File: src/rtl/ft_pkg.sv
// Shared definitions for the lockstep fault-tolerance blocks.
//   rec_state_e        : recovery controller state encoding
//   DEF_MAX_RETRY      : recoveries allowed before escalation to FATAL
//   DEF_CLEAN_COMMITS  : clean commits needed to forgive past recoveries
//   DEF_HALT_TIMEOUT   : cycles allowed for the cores to acknowledge halt
//   DEF_CNT_W          : width of the total-error counter
package ft_pkg;

    typedef enum logic [2:0] {
        ST_IDLE         = 3'd0,
        ST_HALT         = 3'd1,
        ST_RESTORE      = 3'd2,
        ST_WAIT_RESTORE = 3'd3,
        ST_RESUME       = 3'd4,
        ST_FATAL        = 3'd5
    } rec_state_e;

    localparam int DEF_MAX_RETRY     = 3;
    localparam int DEF_CLEAN_COMMITS = 16;
    localparam int DEF_HALT_TIMEOUT  = 64;
    localparam int DEF_CNT_W         = 16;

endpackage

File: src/rtl/lockstep_recovery_ctrl_sat_counter.sv
// Saturating up-counter with synchronous clear.
//   clk   : clock, rising edge
//   reset : synchronous active-high reset, count -> 0
//   clr   : synchronous clear (wins over inc)
//   inc   : increment by one, holds at all-ones
//   count : current value
module sat_counter #(
    parameter int W = 8
) (
    input  logic         clk,
    input  logic         reset,
    input  logic         clr,
    input  logic         inc,
    output logic [W-1:0] count
);

    logic [W-1:0] count_reg;

    always_ff @(posedge clk) begin
        if (reset) begin
            count_reg <= '0;
        end else if (clr) begin
            count_reg <= '0;
        end else if (inc && (count_reg != '1)) begin
            count_reg <= count_reg + W'(1);
        end
    end

    assign count = count_reg;

endmodule

File: src/rtl/lockstep_recovery_ctrl.sv
// Recovery sequencer for a duplicated (lockstep) core pair.
// On a qualified comparator mismatch it halts both cores, waits for the
// halt acknowledge, pulses a checkpoint restore request, waits for the
// restore to finish and releases the cores. Repeated errors without a clean
// window, or cores that never acknowledge halt, end in a sticky FATAL state.
//   clk, reset         : clock and synchronous active-high reset
//   w_en1, w_en2       : register-file write enables of the two cores
//   error              : comparator mismatch flag
//   halt_ack           : both cores halted (level)
//   restore_done       : checkpoint restore complete (pulse)
//   halt               : stall request to both cores (registered)
//   restore_req        : one-cycle restore request (registered)
//   recovering         : recovery sequence in progress
//   fatal              : unrecoverable fault, sticky until reset (registered)
//   err_count          : saturating count of qualified errors
module lockstep_recovery_ctrl
    import ft_pkg::*;
#(
    parameter int MAX_RETRY     = DEF_MAX_RETRY,
    parameter int CLEAN_COMMITS = DEF_CLEAN_COMMITS,
    parameter int HALT_TIMEOUT  = DEF_HALT_TIMEOUT,
    parameter int CNT_W         = DEF_CNT_W
) (
    input  logic             clk,
    input  logic             reset,
    input  logic             w_en1,
    input  logic             w_en2,
    input  logic             error,
    input  logic             halt_ack,
    input  logic             restore_done,
    output logic             halt,
    output logic             restore_req,
    output logic             recovering,
    output logic             fatal,
    output logic [CNT_W-1:0] err_count
);

    localparam int RETRY_W = $clog2(MAX_RETRY + 1);
    localparam int CLEAN_W = $clog2(CLEAN_COMMITS + 1);
    localparam int TMO_W   = $clog2(HALT_TIMEOUT + 1);

    localparam logic [RETRY_W-1:0] RETRY_MAX  = RETRY_W'(MAX_RETRY);
    // Terminal values are compared one step early so the action happens on
    // the edge where the count would reach its limit.
    localparam logic [CLEAN_W-1:0] CLEAN_LAST = CLEAN_W'(CLEAN_COMMITS - 1);
    localparam logic [TMO_W-1:0]   TMO_LAST   = TMO_W'(HALT_TIMEOUT - 1);

    rec_state_e         state_reg, state_next;
    logic [RETRY_W-1:0] retry_reg, retry_next;
    logic               halt_reg, halt_next;
    logic               restore_req_reg, restore_req_next;
    logic               fatal_reg, fatal_next;
    logic [CLEAN_W-1:0] clean_cnt;
    logic [TMO_W-1:0]   tmo_cnt;

    logic any_wen, qerr, commit, in_idle, qerr_idle, commit_idle, clean_wrap;

    assign any_wen     = w_en1 | w_en2;
    assign qerr        = error & any_wen;
    assign commit      = any_wen & ~error;
    assign in_idle     = (state_reg == ST_IDLE);
    assign qerr_idle   = in_idle & qerr;
    assign commit_idle = in_idle & commit;
    assign clean_wrap  = commit_idle & (clean_cnt == CLEAN_LAST);

    always_comb begin
        state_next = state_reg;
        retry_next = retry_reg;
        case (state_reg)
            ST_IDLE: begin
                if (qerr) begin
                    state_next = (retry_reg >= RETRY_MAX) ? ST_FATAL : ST_HALT;
                    if (retry_reg != RETRY_MAX) begin
                        retry_next = retry_reg + RETRY_W'(1);
                    end
                end else if (clean_wrap) begin
                    retry_next = '0;
                end
            end
            ST_HALT: begin
                if (halt_ack) begin
                    state_next = ST_RESTORE;
                end else if (tmo_cnt == TMO_LAST) begin
                    state_next = ST_FATAL;
                end
            end
            ST_RESTORE:      state_next = ST_WAIT_RESTORE;
            ST_WAIT_RESTORE: if (restore_done) state_next = ST_RESUME;
            ST_RESUME:       state_next = ST_IDLE;
            ST_FATAL:        state_next = ST_FATAL;
            // An illegal encoding means corrupted control state; fail safe.
            default:         state_next = ST_FATAL;
        endcase

        // Outputs are decoded from the next state so they change on the
        // same edge as the state register, with no input-to-output path.
        halt_next        = (state_next == ST_HALT) || (state_next == ST_RESTORE) ||
                           (state_next == ST_WAIT_RESTORE) || (state_next == ST_FATAL);
        restore_req_next = (state_next == ST_RESTORE);
        fatal_next       = (state_next == ST_FATAL);
    end

    always_ff @(posedge clk) begin
        if (reset) begin
            state_reg       <= ST_IDLE;
            retry_reg       <= '0;
            halt_reg        <= 1'b0;
            restore_req_reg <= 1'b0;
            fatal_reg       <= 1'b0;
        end else begin
            state_reg       <= state_next;
            retry_reg       <= retry_next;
            halt_reg        <= halt_next;
            restore_req_reg <= restore_req_next;
            fatal_reg       <= fatal_next;
        end
    end

    sat_counter #(.W(CNT_W)) u_err_cnt (
        .clk   (clk),
        .reset (reset),
        .clr   (1'b0),
        .inc   (qerr_idle),
        .count (err_count)
    );

    // A qualified error restarts the clean window; reaching the window
    // length forgives past recoveries and restarts counting.
    sat_counter #(.W(CLEAN_W)) u_clean_cnt (
        .clk   (clk),
        .reset (reset),
        .clr   (qerr_idle | clean_wrap),
        .inc   (commit_idle),
        .count (clean_cnt)
    );

    // Counts HALT cycles; held at zero outside HALT so every halt attempt
    // starts a fresh timeout window.
    sat_counter #(.W(TMO_W)) u_tmo_cnt (
        .clk   (clk),
        .reset (reset),
        .clr   (state_next != ST_HALT),
        .inc   (state_reg == ST_HALT),
        .count (tmo_cnt)
    );

    assign halt        = halt_reg;
    assign restore_req = restore_req_reg;
    assign fatal       = fatal_reg;
    assign recovering  = (state_reg == ST_HALT) || (state_reg == ST_RESTORE) ||
                         (state_reg == ST_WAIT_RESTORE) || (state_reg == ST_RESUME);

endmodule

File: config.mk
export PLATFORM = asap7
export DESIGN_NAME = lockstep_recovery_ctrl
export DESIGN_NICKNAME = d
export VERILOG_FILES = /design/src/rtl/ft_pkg.sv /design/src/rtl/lockstep_recovery_ctrl_sat_counter.sv /design/src/rtl/lockstep_recovery_ctrl.sv
export SDC_FILE = /design/constraint.sdc
export NUM_CORES = 1
export LEC_CHECK = 0
export ABC_AREA = 1
export BUFFER_PORTS_ARGS = -buffer_cell BUFx2_ASAP7_75t_R
export CORE_ASPECT_RATIO = 1.25
export CORE_MARGIN = 1.2
export CORE_UTILIZATION = 55
export CORNER = TC
export DETAILED_ROUTE_END_ITERATION = 7
export HOLD_SLACK_MARGIN = 8.0
export PLACE_DENSITY = 0.87
export REMOVE_ABC_BUFFERS = 1
export SLEW_MARGIN = 10
export SYNTH_ARGS = -nofsm -noshare
export SYNTH_HDL_FRONTEND = slang
export SYNTH_SLANG_ARGS = --single-unit
File: constraint.sdc
# times in ps, capacitances in fF
create_clock -name clk -period 380 [get_ports clk]
set_clock_uncertainty 5 [all_clocks]
set_input_delay 76 -clock clk [delete_from_list [all_inputs] [get_ports clk]]
set_output_delay 76 -clock clk [all_outputs]
set_load 10 [all_outputs]
# Word-level counts from Yosys, hierarchy flattened
# Cells that the tools add are included.
[word_totals] romBits=0 reg_bits=36 ram_bits=0 latchBits=0 memories=0 inputBits=7
[classes] mux=9 n_lt_le_gt_ge=1 bitwise=8 n_reduce_logical=14 shift=0 n_addsub=4 div=0 multipliers=0 n_eq_ne=16
[ops] op="$add 16x1->16 const B" count=1
[ops] op="$ne 16x16->1 const B" count=1
[ops] op="$mux 3" count=5
[ops] op="$pmux 3 s5" count=1
[ops] op="$eq 3x2->1 const B" count=4
[ops] op="$add 7x1->7 const B" count=1
[ops] op="$eq 7x6->1 const B" count=1
[ops] op="$ne 7x7->1 const B" count=1
[ops] op="$eq 3x1->1 const B" count=2
[ops] op="$eq 3x3->1 const B" count=2
[ops] op="$logic_or 1x1->1" count=6
[ops] op="$mux 2" count=3
[ops] op="$add 5x1->5 const B" count=1
[ops] op="$and 1x1->1" count=5
[ops] op="$eq 5x4->1 const B" count=1
[ops] op="$ne 5x5->1 const B" count=1
[ops] op="$reduce_or 2->1" count=2
[ops] op="$logic_and 1x1->1" count=3
[ops] op="$logic_not 3->1" count=1
[ops] op="$ne 3x1->1 const B" count=1
[ops] op="$reduce_and 3->1" count=1
[ops] op="$add 2x1->2 const B" count=1
[ops] op="$ge 2x2->1 const B" count=1
[ops] op="$ne 2x1->1 const B" count=1
[ops] op="other kinds (4)" count=5

# Logic depth before layout (Yosys ltp)
# Gate-level depths: netlist of run 1.
[depth] ltp_word=8 mapped_depth=9 ltp_nobuf=8

# Cells and area by module
# A second synthesis of run 1 with hierarchy kept.
[hier_totals] hier_cells=313 area_unflattened_um2=36.727
[by_module_without_submodules] module="sat_counter at u_err_cnt" n_inst=1 cells_each=137 area_per_inst_um2=15.834 seq_area_each_um2=4.666
[by_module_without_submodules] module="lockstep_recovery_ctrl" n_inst=1 cells_each=89 area_per_inst_um2=9.739 seq_area_each_um2=2.333
[by_module_without_submodules] module="sat_counter at u_tmo_cnt" n_inst=1 cells_each=49 area_per_inst_um2=6.284 seq_area_each_um2=2.041
[by_module_without_submodules] module="sat_counter at u_clean_cnt" n_inst=1 cells_each=38 area_per_inst_um2=4.870 seq_area_each_um2=1.458

# Worst setup path before layout of run 1
# OpenSTA, ideal clock, no wires.
[synth_path] kind="register to register" start="reg u_err_cnt.count_reg[0] (netlist: u_err_cnt.count[0])" end="reg u_err_cnt.count_reg[12] (netlist: u_err_cnt.count[12])" path_slack_ps=98.6 stages_incl_launch_ff=10 synth_period_minus_slack_ps=281.4 required_time_ps=354.3 t_arrival_ps=255.6 n_path_buf=1 path_cell_list="DFFHQNx1 NOR2x2 NAND2x2 NOR2x2 NAND3x2 OAI21x1 NAND2x2 BUFx6f AOI21x1 NOR2x2"
[synth_via] elab_chain_cells=2
[synth_lines] item="start: declaration" line="lockstep_recovery_ctrl_sat_counter.sv:17" source="logic [W-1:0] count_reg;"
[synth_lines] item="start signal: assignment" line="lockstep_recovery_ctrl_sat_counter.sv:25" source="count_reg <= count_reg + W'(1);"
[synth_lines] item="parallel branches: the longest is 2 deep, another holds $add 16x1->16"
# Parallel ways; which one is timed is not known.
# A chain may end at the register's enable or synchronous reset.

# Worst setup path after layout of run 1
[layout_path] start="reg state_reg[0]" end="out recovering"
[layout_via] elab_chain_cells=4
[layout_lines] item="start: declaration" line="lockstep_recovery_ctrl.sv:48" source="rec_state_e state_reg, state_next;"
[layout_lines] item="start signal: assignment" line="lockstep_recovery_ctrl.sv:111" source="state_reg <= state_next;"
[layout_lines] item="$eq 3x1->1 or $eq 3x2->1 (tied branches)" line="lockstep_recovery_ctrl.sv:150" source="assign recovering = (state_reg == ST_HALT) || (state_reg == ST_RESTORE) ||"
[layout_lines] item="$logic_or 1x1->1 (2 in a row)" line="lockstep_recovery_ctrl.sv:150"
[layout_lines] item="$logic_or 1x1->1 (*)" line="lockstep_recovery_ctrl.sv:151" source="(state_reg == ST_WAIT_RESTORE) || (state_reg == ST_RESUME);"
[layout_lines] item="end: declaration" line="lockstep_recovery_ctrl.sv:33" source="output logic recovering,"
# Mark *: on every way between the ends. The rest lies on a longest branch, timed or not.

==> flow_metrics.tcl, run 1 <==
set metrics [dict create \
    worstSkewPairLatency_ps 52 \
    port-buffer-count 26 \
    hold_violations 0 \
    ys_async_sr_fraction_pct 0 \
    post-route-period-util_pct 85.9 \
    routed_wl_um 444 \
    synth.most_common_cell "INVx1" \
    gp_congestion 0.510 \
    yosys.area.top_type "DFFHQNx1" \
    ant_nets 0 \
    seqPwrFrac_pct 48.5 \
    synth_common_cells "INVx1, NOR2x1, DFFHQNx1, NAND2x1, AOI21x1" \
    tritoncts "built" \
    root_buffer "BUFx2" \
    clockBufferDepth 2 \
    top_usage_layer "M3" \
    cap_violations 0 \
    first_global_vias 1918 \
    critPathLaunchType "flip-flop" \
    intPower_w 0.000168 \
    synth_cell_type_count 27 \
    grtUsagem3_pct 12.7 \
    grt_overflow 0 \
    dieHeight_um 10.8 \
    htreeDepth 2 \
    end_kind "output pin" \
    drive_gt1_share_pct 29.7 \
    synth_flop_cell "DFFHQNx1" \
    switchingPower_w 0.0000890 \
    ys_seq_area_share_pct 33.7 \
    synth-seq-cells 36 \
    dpl.hpwl_um 358 \
    min_path_type "in -> reg" \
    m4_usage_pct 2.45 \
    switching_share_pct 34.7 \
    drt-pass1-iter-count 4 \
    antenna_cells 0 \
    syn_inst 252 \
    vias 1911 \
    grt_max_degree 15 \
    syn_to_final_growth_pct 12.7 \
    viasPerCell 5.57 \
    multi_input_comb_area_um2 18.1 \
    io_pins 27 \
    fillers 270 \
    status "finished, final reports clean" \
    first_iter_violations 19 \
    drc 0 \
    p_comb_share_pct 26.1 \
    syn_area_per_cell_um2 0.124 \
    dieArea_um2 98.8 \
    largest_reg_flops 16 \
    postCtsSetupBuffers 0 \
    final_max_slew_viol_count 0 \
    syn-cell-area_um2 31.2 \
    path_class "reg -> out" \
    relSlewSlack_pct 73.4 \
    rsz0062_at_grt "no" \
    grt_usage_pct 6.08 \
    grt_pass1_wl_um 794 \
    wl_per_cell_um 1.29 \
    p_leak_nw 29.5 \
    required_ps 299 \
    ys_top_cells_by_area "DFFHQNx1, NOR2x1, NAND2x1" \
    vdd_drop_max_uv 1920 \
    synth_top_area_share_pct 33.7 \
    finalSetupViolCount 0 \
    cts_inserted_buffers 5 \
    p_per_area_nw_per_um2 7310 \
    clk_pin_slew_ps 35 \
    max_freq_mhz 3060 \
    holdWs_ps 44.5 \
    layout_min_cycle_time_ps 326 \
    clockPowerShare_pct 25.4 \
    grt_util_m2_pct 12.5 \
    path_max_fanout 5 \
    seq_area_um2 10.5 \
    num_rows 30 \
    cts_resized 0 \
    crit_arrival_ps 246 \
    tightest_slew_ps 85.2 \
    yosys_warnings 1 \
    tns_ps 0 \
    die_x_um 9.13 \
    start_util_pct 57.9 \
    cts.sinks 36 \
    postCtsHoldBufs 0 \
    fin_nets 289 \
    core_um2 53.8 \
]
stage by stage:
step | util, % | power (W) | setup WS, ps | cells | cell area [um^2]
2_1_floorplan | - | 0.000185 | 95.6 | 248 | 30.7
6_report | 65.3 | 0.000257 | 53.5 | 343 | 35.1
5_1_grt | 65.3 | 0.000264 | 43.5 | 343 | 35.1
3_3_place_gp | 64.0 | 0.000196 | 83.1 | 335 | 34.4
3_5_place_dp | 64.0 | 0.000197 | 80.2 | 335 | 34.4
4_1_cts | 65.3 | 0.000259 | 53.6 | 343 | 35.1
per-layer routing:
metal | vias to the layer above | routed length [um]
M5 | 0 | 10
M6 | 0 | 0
M2 | 991 | 173
M3 | 73 | 223
M7 | - | 0
M1 | 834 | -
M4 | 13 | 37
critical path, cell delays in order (launching register included):
cell and delay, ps:
DFFHQNx1 62, INVx1 25, OA21x2 29, INVx1 12
AO22x1 27, BUFx2 35
layout make-up:
type | instances | share of cell area, %
Clock buffer | 7 | 1.83
Clock inverter | 1 | 0.208
Inverter | 45 | 5.81
Multi-Input combinational cell | 167 | 51.6
Sequential cell | 36 | 29.9
Tap cell | 60 | 4.98
Timing Repair Buffer | 27 | 5.65
placed cells by master, fill, tap and decap left out, drive strengths merged, types with 5 or more instances in the layout:
master | synthesis | routed
INV | 45 | 46
NOR2 | 43 | 43
DFFHQN | 36 | 36
BUF | 4 | 34
NAND2 | 34 | 34
AOI21 | 19 | 19
XOR2 | 14 | 14
OAI21 | 12 | 12
OA21 | 7 | 7
AO21 | 7 | 7
AND3 | 7 | 7
OR2 | 7 | 7
NAND3 | 5 | 5
power groups by stage:
stage          Combinational (W)  Clock [W]  Sequential, W
2_1_floorplan          0.0000563          0       0.000129
3_3_place_gp           0.0000666          0       0.000130
3_5_place_dp           0.0000672          0       0.000130
4_1_cts                0.0000675  0.0000666       0.000125
5_1_grt                0.0000700  0.0000691       0.000125
6_report               0.0000669  0.0000652       0.000125
kinds of logic after synthesis:
group,synth area share [%]
DFF,33.7
and+or+nand+nor,33.3
buffers and inverters,8.10
xor gates and xnor gates,7.72
AOI/OAI and AO/OA,17.2
final timing paths:
| kind | start | to | slack (ps) | depth (start not counted) |
|---|---|---|---|---|
| min reg2reg | retry_reg[1] | retry_reg[1] | 49 | 1 |
| max reg2reg | u_err_cnt.count[0] | u_err_cnt.count[6] | 77 | 8 |
| max | state_reg[0] | recovering | 54 | 5 |
| min | halt_ack | restore_req | 45 | 3 |
Note: power is estimated with default switching activity, not from simulation.
==> run 2, diff against run 1 <==
--- a/config.mk
+++ b/config.mk
@@ -7,13 +7,15 @@
 export LEC_CHECK = 0
 export ABC_AREA = 1
 export BUFFER_PORTS_ARGS = -buffer_cell BUFx2_ASAP7_75t_R
+export CELL_PAD_IN_SITES_DETAIL_PLACEMENT = 0
+export CELL_PAD_IN_SITES_GLOBAL_PLACEMENT = 1
 export CORE_ASPECT_RATIO = 1.25
-export CORE_MARGIN = 1.2
-export CORE_UTILIZATION = 55
+export CORE_MARGIN = 1
+export CORE_UTILIZATION = 46
 export CORNER = TC
 export DETAILED_ROUTE_END_ITERATION = 7
 export HOLD_SLACK_MARGIN = 8.0
-export PLACE_DENSITY = 0.87
+export PLACE_DENSITY = 0.91
 export REMOVE_ABC_BUFFERS = 1
 export SLEW_MARGIN = 10
 export SYNTH_ARGS = -nofsm -noshare
==> run 2 against run 1 <==
Net effect: register-to-register slack about the same; sequential power is essentially flat; highest routed layer unchanged; via count is 0.99% lower; global-route usage fell by 0.64 points; utilization decreased by 11 points; largest cell class unchanged.
==> flow_metrics.tcl, run 2 (synthesis results as in run 1) <==
set metrics [dict create \
    status "finished, final reports clean" \
    layout_min_cycle_time_ps 324 \
    m3_length_um 214 \
    fin_nets 289 \
    critPathLaunchType "flip-flop" \
    grt_pass1_wl_um 746 \
    end_kind "output pin" \
    grt_usage_pct 5.44 \
    drt-pass1-iter-count 2 \
    viasPerCell 5.42 \
    num_rows 33 \
    cts_resized 0 \
    largest_reg_flops 16 \
    cts_inserted_buffers 5 \
    drt-m2-wl_um 172 \
    hold_depth 3 \
    multi_input_comb_area_um2 18.1 \
    postCtsSetupBuffers 0 \
    start_util_pct 48.0 \
    relSlewSlack_pct 73.7 \
    final_common_cell "INVx1" \
    tightest_slew_ps 84.2 \
    switchingPower_w 0.0000887 \
    mostFrequentLayoutCells "INVx1, NOR2x1, DFFHQNx1" \
    tritoncts "built" \
    first_global_vias 1872 \
    final_max_slew_viol_count 0 \
    p_leak_nw 29.5 \
    postCtsHoldBufs 0 \
    post-route-period-util_pct 85.3 \
    crit_path_end "recovering" \
    clockBufferDepth 2 \
    seq_area_um2 10.5 \
    total_power_w 0.000256 \
    path_class "reg -> out" \
    switching_share_pct 34.6 \
    dieHeight_um 11.2 \
    worst_r2r_path_depth 8 \
    vias 1892 \
    core_um2 65.0 \
    grt_max_degree 15 \
    wl_per_cell_um 1.24 \
    p_per_area_nw_per_um2 7260 \
    required_ps 299 \
    vdd_drop_max_uv 1500 \
    first_iter_violations 31 \
    cts.sinks 36 \
    hold_start "halt_ack" \
    drc 0 \
    max_freq_mhz 3090 \
    timing.rr.start "u_err_cnt.count[0]" \
    htreeDepth 2 \
    cap_violations 0 \
    grt_overflow 0 \
    crit_arrival_ps 243 \
    r2r_setup_slack_ps 76 \
    r2r-end "u_err_cnt.count[6]" \
    dr_wl_m4_um 38 \
    clockPowerShare_pct 25.3 \
    die_x_um 9.36 \
    dpl.hpwl_um 349 \
    routed_wl_um 434 \
    gp_congestion 0.525 \
    io_pins 27 \
    worstSkewPairLatency_ps 53 \
    dieArea_um2 105 \
    finalSetupViolCount 0 \
    path_max_fanout 4 \
    tns_ps 0 \
    antenna_cells 0 \
    clk_pin_slew_ps 34 \
    min_path_type "in -> reg" \
    rsz0062_at_grt "no" \
    routed.top_layer "M5" \
    intPower_w 0.000168 \
    seqPwrFrac_pct 48.6 \
    crit_start "state_reg[1]" \
    syn_to_final_growth_pct 13.3 \
    fillers 365 \
    ant_nets 0 \
    root_buffer "BUFx2" \
    hold_violations 0 \
    p_comb_share_pct 26.0 \
    drive_gt1_share_pct 29.7 \
    port-buffer-count 26 \
]
==> run 2: cell counts in the layout (fill, tap and decap cells not counted) <==
No cell type changed its count.
==> run 2: how the worst min path moves through the flow <==
stage,to,slack (ps)
3_5_place_dp,retry_reg[1],51
3_3_place_gp,retry_reg[1],50
4_1_cts,restore_req,43
5_1_grt,restore_req,41
6_report,restore_req,44
2_1_floorplan,retry_reg[1],49
==> run 2: worst max-delay path, cell delays in order, from the launching register on <==
cell      delay (ps)
DFFHQNx1          67
INVx1             22
OA21x2            26
INVx1             12
AO22x1            27
BUFx2             35
==> run 2: layout make-up <==
cell class              count  area share [%]
flip-flops and latches     36            29.7
inverters                  45            5.78
clock buffers               7            1.82
clock inverters             1           0.207
multi-input cells         167            51.4
repair buffers             27            5.62
well taps                  66            5.45
==> run 2: through the flow <==
step | worst slack (ps) | hold slack (ps) | cells | area [um^2] | utilization, %
after floorplan | 95.6 | 48.7 | 248 | 30.7 | -
after detailed placement | 80.5 | 50.8 | 341 | 34.6 | 53.2
after global placement | 82.3 | 50.1 | 341 | 34.6 | 53.2
after global routing | 47.9 | 40.9 | 349 | 35.3 | 54.3
final | 56.0 | 43.8 | 349 | 35.3 | 54.3
after CTS | 55.2 | 42.9 | 349 | 35.3 | 54.3
==> run 2: metal layers <==
metal  vias up  GRT usage (%)
M2         977           11.1
M4          11           2.46
M7           -              0
M3          70           11.3
M1         834              -
M6           0              0
M5           0           1.55
==> run 2: power by group through the flow <==
| stage | Clock (W) | Combinational [W] | Sequential [W] |
|---|---|---|---|
| after detailed placement | 0 | 0.0000670 | 0.000130 |
| after global routing | 0.0000696 | 0.0000696 | 0.000125 |
| final | 0.0000650 | 0.0000668 | 0.000125 |
| after floorplan | 0 | 0.0000563 | 0.000129 |
| after global placement | 0 | 0.0000668 | 0.000130 |
| after CTS | 0.0000663 | 0.0000673 | 0.000125 |
==> run 3, diff against run 2 <==
--- a/config.mk
+++ b/config.mk
@@ -14,7 +14,7 @@
 export CORE_UTILIZATION = 46
 export CORNER = TC
 export DETAILED_ROUTE_END_ITERATION = 7
-export HOLD_SLACK_MARGIN = 8.0
+export HOLD_SLACK_MARGIN = 15.0
 export PLACE_DENSITY = 0.91
 export REMOVE_ABC_BUFFERS = 1
 export SLEW_MARGIN = 10
==> constraint.sdc (replaced) <==
# times in ps, capacitances in fF
create_clock -name clk -period 320 [get_ports clk]
set_clock_uncertainty 5 [all_clocks]
set_input_delay 64 -clock clk [delete_from_list [all_inputs] [get_ports clk]]
set_output_delay 64 -clock clk [all_outputs]
set_load 10 [all_outputs]
==> run 3 against run 2 <==
Net effect: sequential share of layout area is 0.18 points lower; sequential power is 18% higher; combinational power increased by 21%; flip-flop and latch count unchanged; via count up 0.11%; cell area up 0.62%; first-iteration DRC count shrank 55%; global-route usage up 0.22 points; clock power is 13% higher; cell count increased by 0.57%; highest routed layer unchanged.
==> flow_metrics.tcl, run 3 (synthesis results as in run 1) <==
set metrics [dict create \
    die_x_um 9.36 \
    grtUsagem3_pct 11.3 \
    grt_overflow 0 \
    first_iter_violations 14 \
    cts_inserted_buffers 5 \
    routed_wl_um 443 \
    dpl.hpwl_um 351 \
    dieHeight_um 11.2 \
    hold_start "halt_ack" \
    path_class "reg -> out" \
    grt_util_m2_pct 12.1 \
    drive_gt1_share_pct 30.9 \
    layout_min_cycle_time_ps 309 \
    num_rows 33 \
    cts.sinks 36 \
    final_max_slew_viol_count 0 \
    io_pins 27 \
    post-route-period-util_pct 96.5 \
    htreeDepth 2 \
    wl_per_cell_um 1.26 \
    m4_usage_pct 2.38 \
    cap_violations 0 \
    start_util_pct 48.0 \
    drt-pass1-iter-count 2 \
    pre_cts_ws_ps 23.2 \
    p_leak_nw 29.8 \
    grt_usage_pct 5.66 \
    grt_pass1_wl_um 772 \
    tns_ps 0 \
    path_max_fanout 4 \
    grt_max_degree 15 \
    vdd_drop_max_uv 1930 \
    postCtsSetupBuffers 0 \
    drc 0 \
    clk_pin_slew_ps 32 \
    relSlewSlack_pct 74.8 \
    largest_reg_flops 16 \
    max_freq_mhz 3240 \
    p_per_area_nw_per_um2 8510 \
    vias 1894 \
    required_ps 251 \
    postCtsHoldBufs 0 \
    port-buffer-count 26 \
    ant_nets 0 \
    tightest_slew_ps 80.7 \
    worstSkewPairLatency_ps 52 \
    timing.rr.start "u_err_cnt.count[0]" \
    status "finished, final reports clean" \
    layout_setup_ws_ps 11.1 \
    min_path_type "in -> reg" \
    critPathLaunchType "flip-flop" \
    mostFrequentLayoutCells "INVx1, NOR2x1, DFFHQNx1" \
    fin_nets 292 \
    tritoncts "built" \
    syn_to_final_growth_pct 14.0 \
    crit_start "state_reg[1]" \
    rsz0062_at_grt "no" \
    end_kind "output pin" \
    hold_violations 0 \
    first_global_vias 1901 \
    core_um2 65.0 \
    finalSetupViolCount 0 \
    cts_resized 0 \
    antenna_cells 0 \
    viasPerCell 5.40 \
    dieArea_um2 105 \
    clockBufferDepth 2 \
    top_usage_layer "M2" \
    gp_congestion 0.524 \
    root_buffer "BUFx2" \
    crit_arrival_ps 240 \
]
-- run 3: changes by cell type in the layout (fill, tap and decap cells not counted), sizes merged --
| cell | before | now |
|---|---|---|
| BUF | 34 | 37 |
| INV | 46 | 45 |
-- run 3: worst paths after layout --
kind | cells past startpoint | slack (ps) | end
hold / removal | 3 | 33 | restore_req
setup reg to reg | 8 | 23 | u_err_cnt.count[7]
hold reg to reg | 1 | 50 | retry_reg[1]
setup / recovery | 5 | 11 | recovering
-- run 3: worst max-delay path: stages, from the launching register on --
cell and delay (ps):
DFFHQNx1 65, INVx1 21, OA21x2 26, INVx1 12, AO22x1 27, BUFx2 35
-- run 3: power by group --
part,internal (W),switching (W)
clock,0.0000320,0.0000416
combinational,0.0000250,0.0000554
sequential,0.000142,0.00000629
total,0.000199,0.000103
-- run 3: layer usage --
| layer | part of all wire (%) | wire length (um) | vias to the layer above |
|---|---|---|---|
| M7 | 0 | 0 | - |
| M5 | 2.3 | 10 | 0 |
| M1 | - | - | 839 |
| M4 | 6.8 | 30 | 12 |
| M6 | 0 | 0 | 0 |
| M2 | 43 | 189 | 988 |
| M3 | 48 | 213 | 55 |
-- run 3: layout make-up --
class                      count  area, um^2
clock buffer                   7       0.642
timing repair buffer          30        2.25
multi-input combinational    167        18.1
tap                           66        1.92
inverter                      45        2.07
fill                         364        29.4
sequential                    36        10.5
-- run 3: metrics by stage --
| stage | power, W | instance area [um^2] | utilization (%) | hold slack (ps) | instances |
|---|---|---|---|---|---|
| after floorplan | 0.000220 | 30.7 | - | 48.7 | 248 |
| after global placement | 0.000234 | 34.8 | 53.6 | 50.7 | 344 |
| after detailed placement | 0.000235 | 34.8 | 53.6 | 50.2 | 344 |
| after CTS | 0.000305 | 35.5 | 54.6 | 31.2 | 351 |
| after global routing | 0.000312 | 35.5 | 54.7 | 31.2 | 351 |
| final | 0.000302 | 35.5 | 54.7 | 33.0 | 351 |
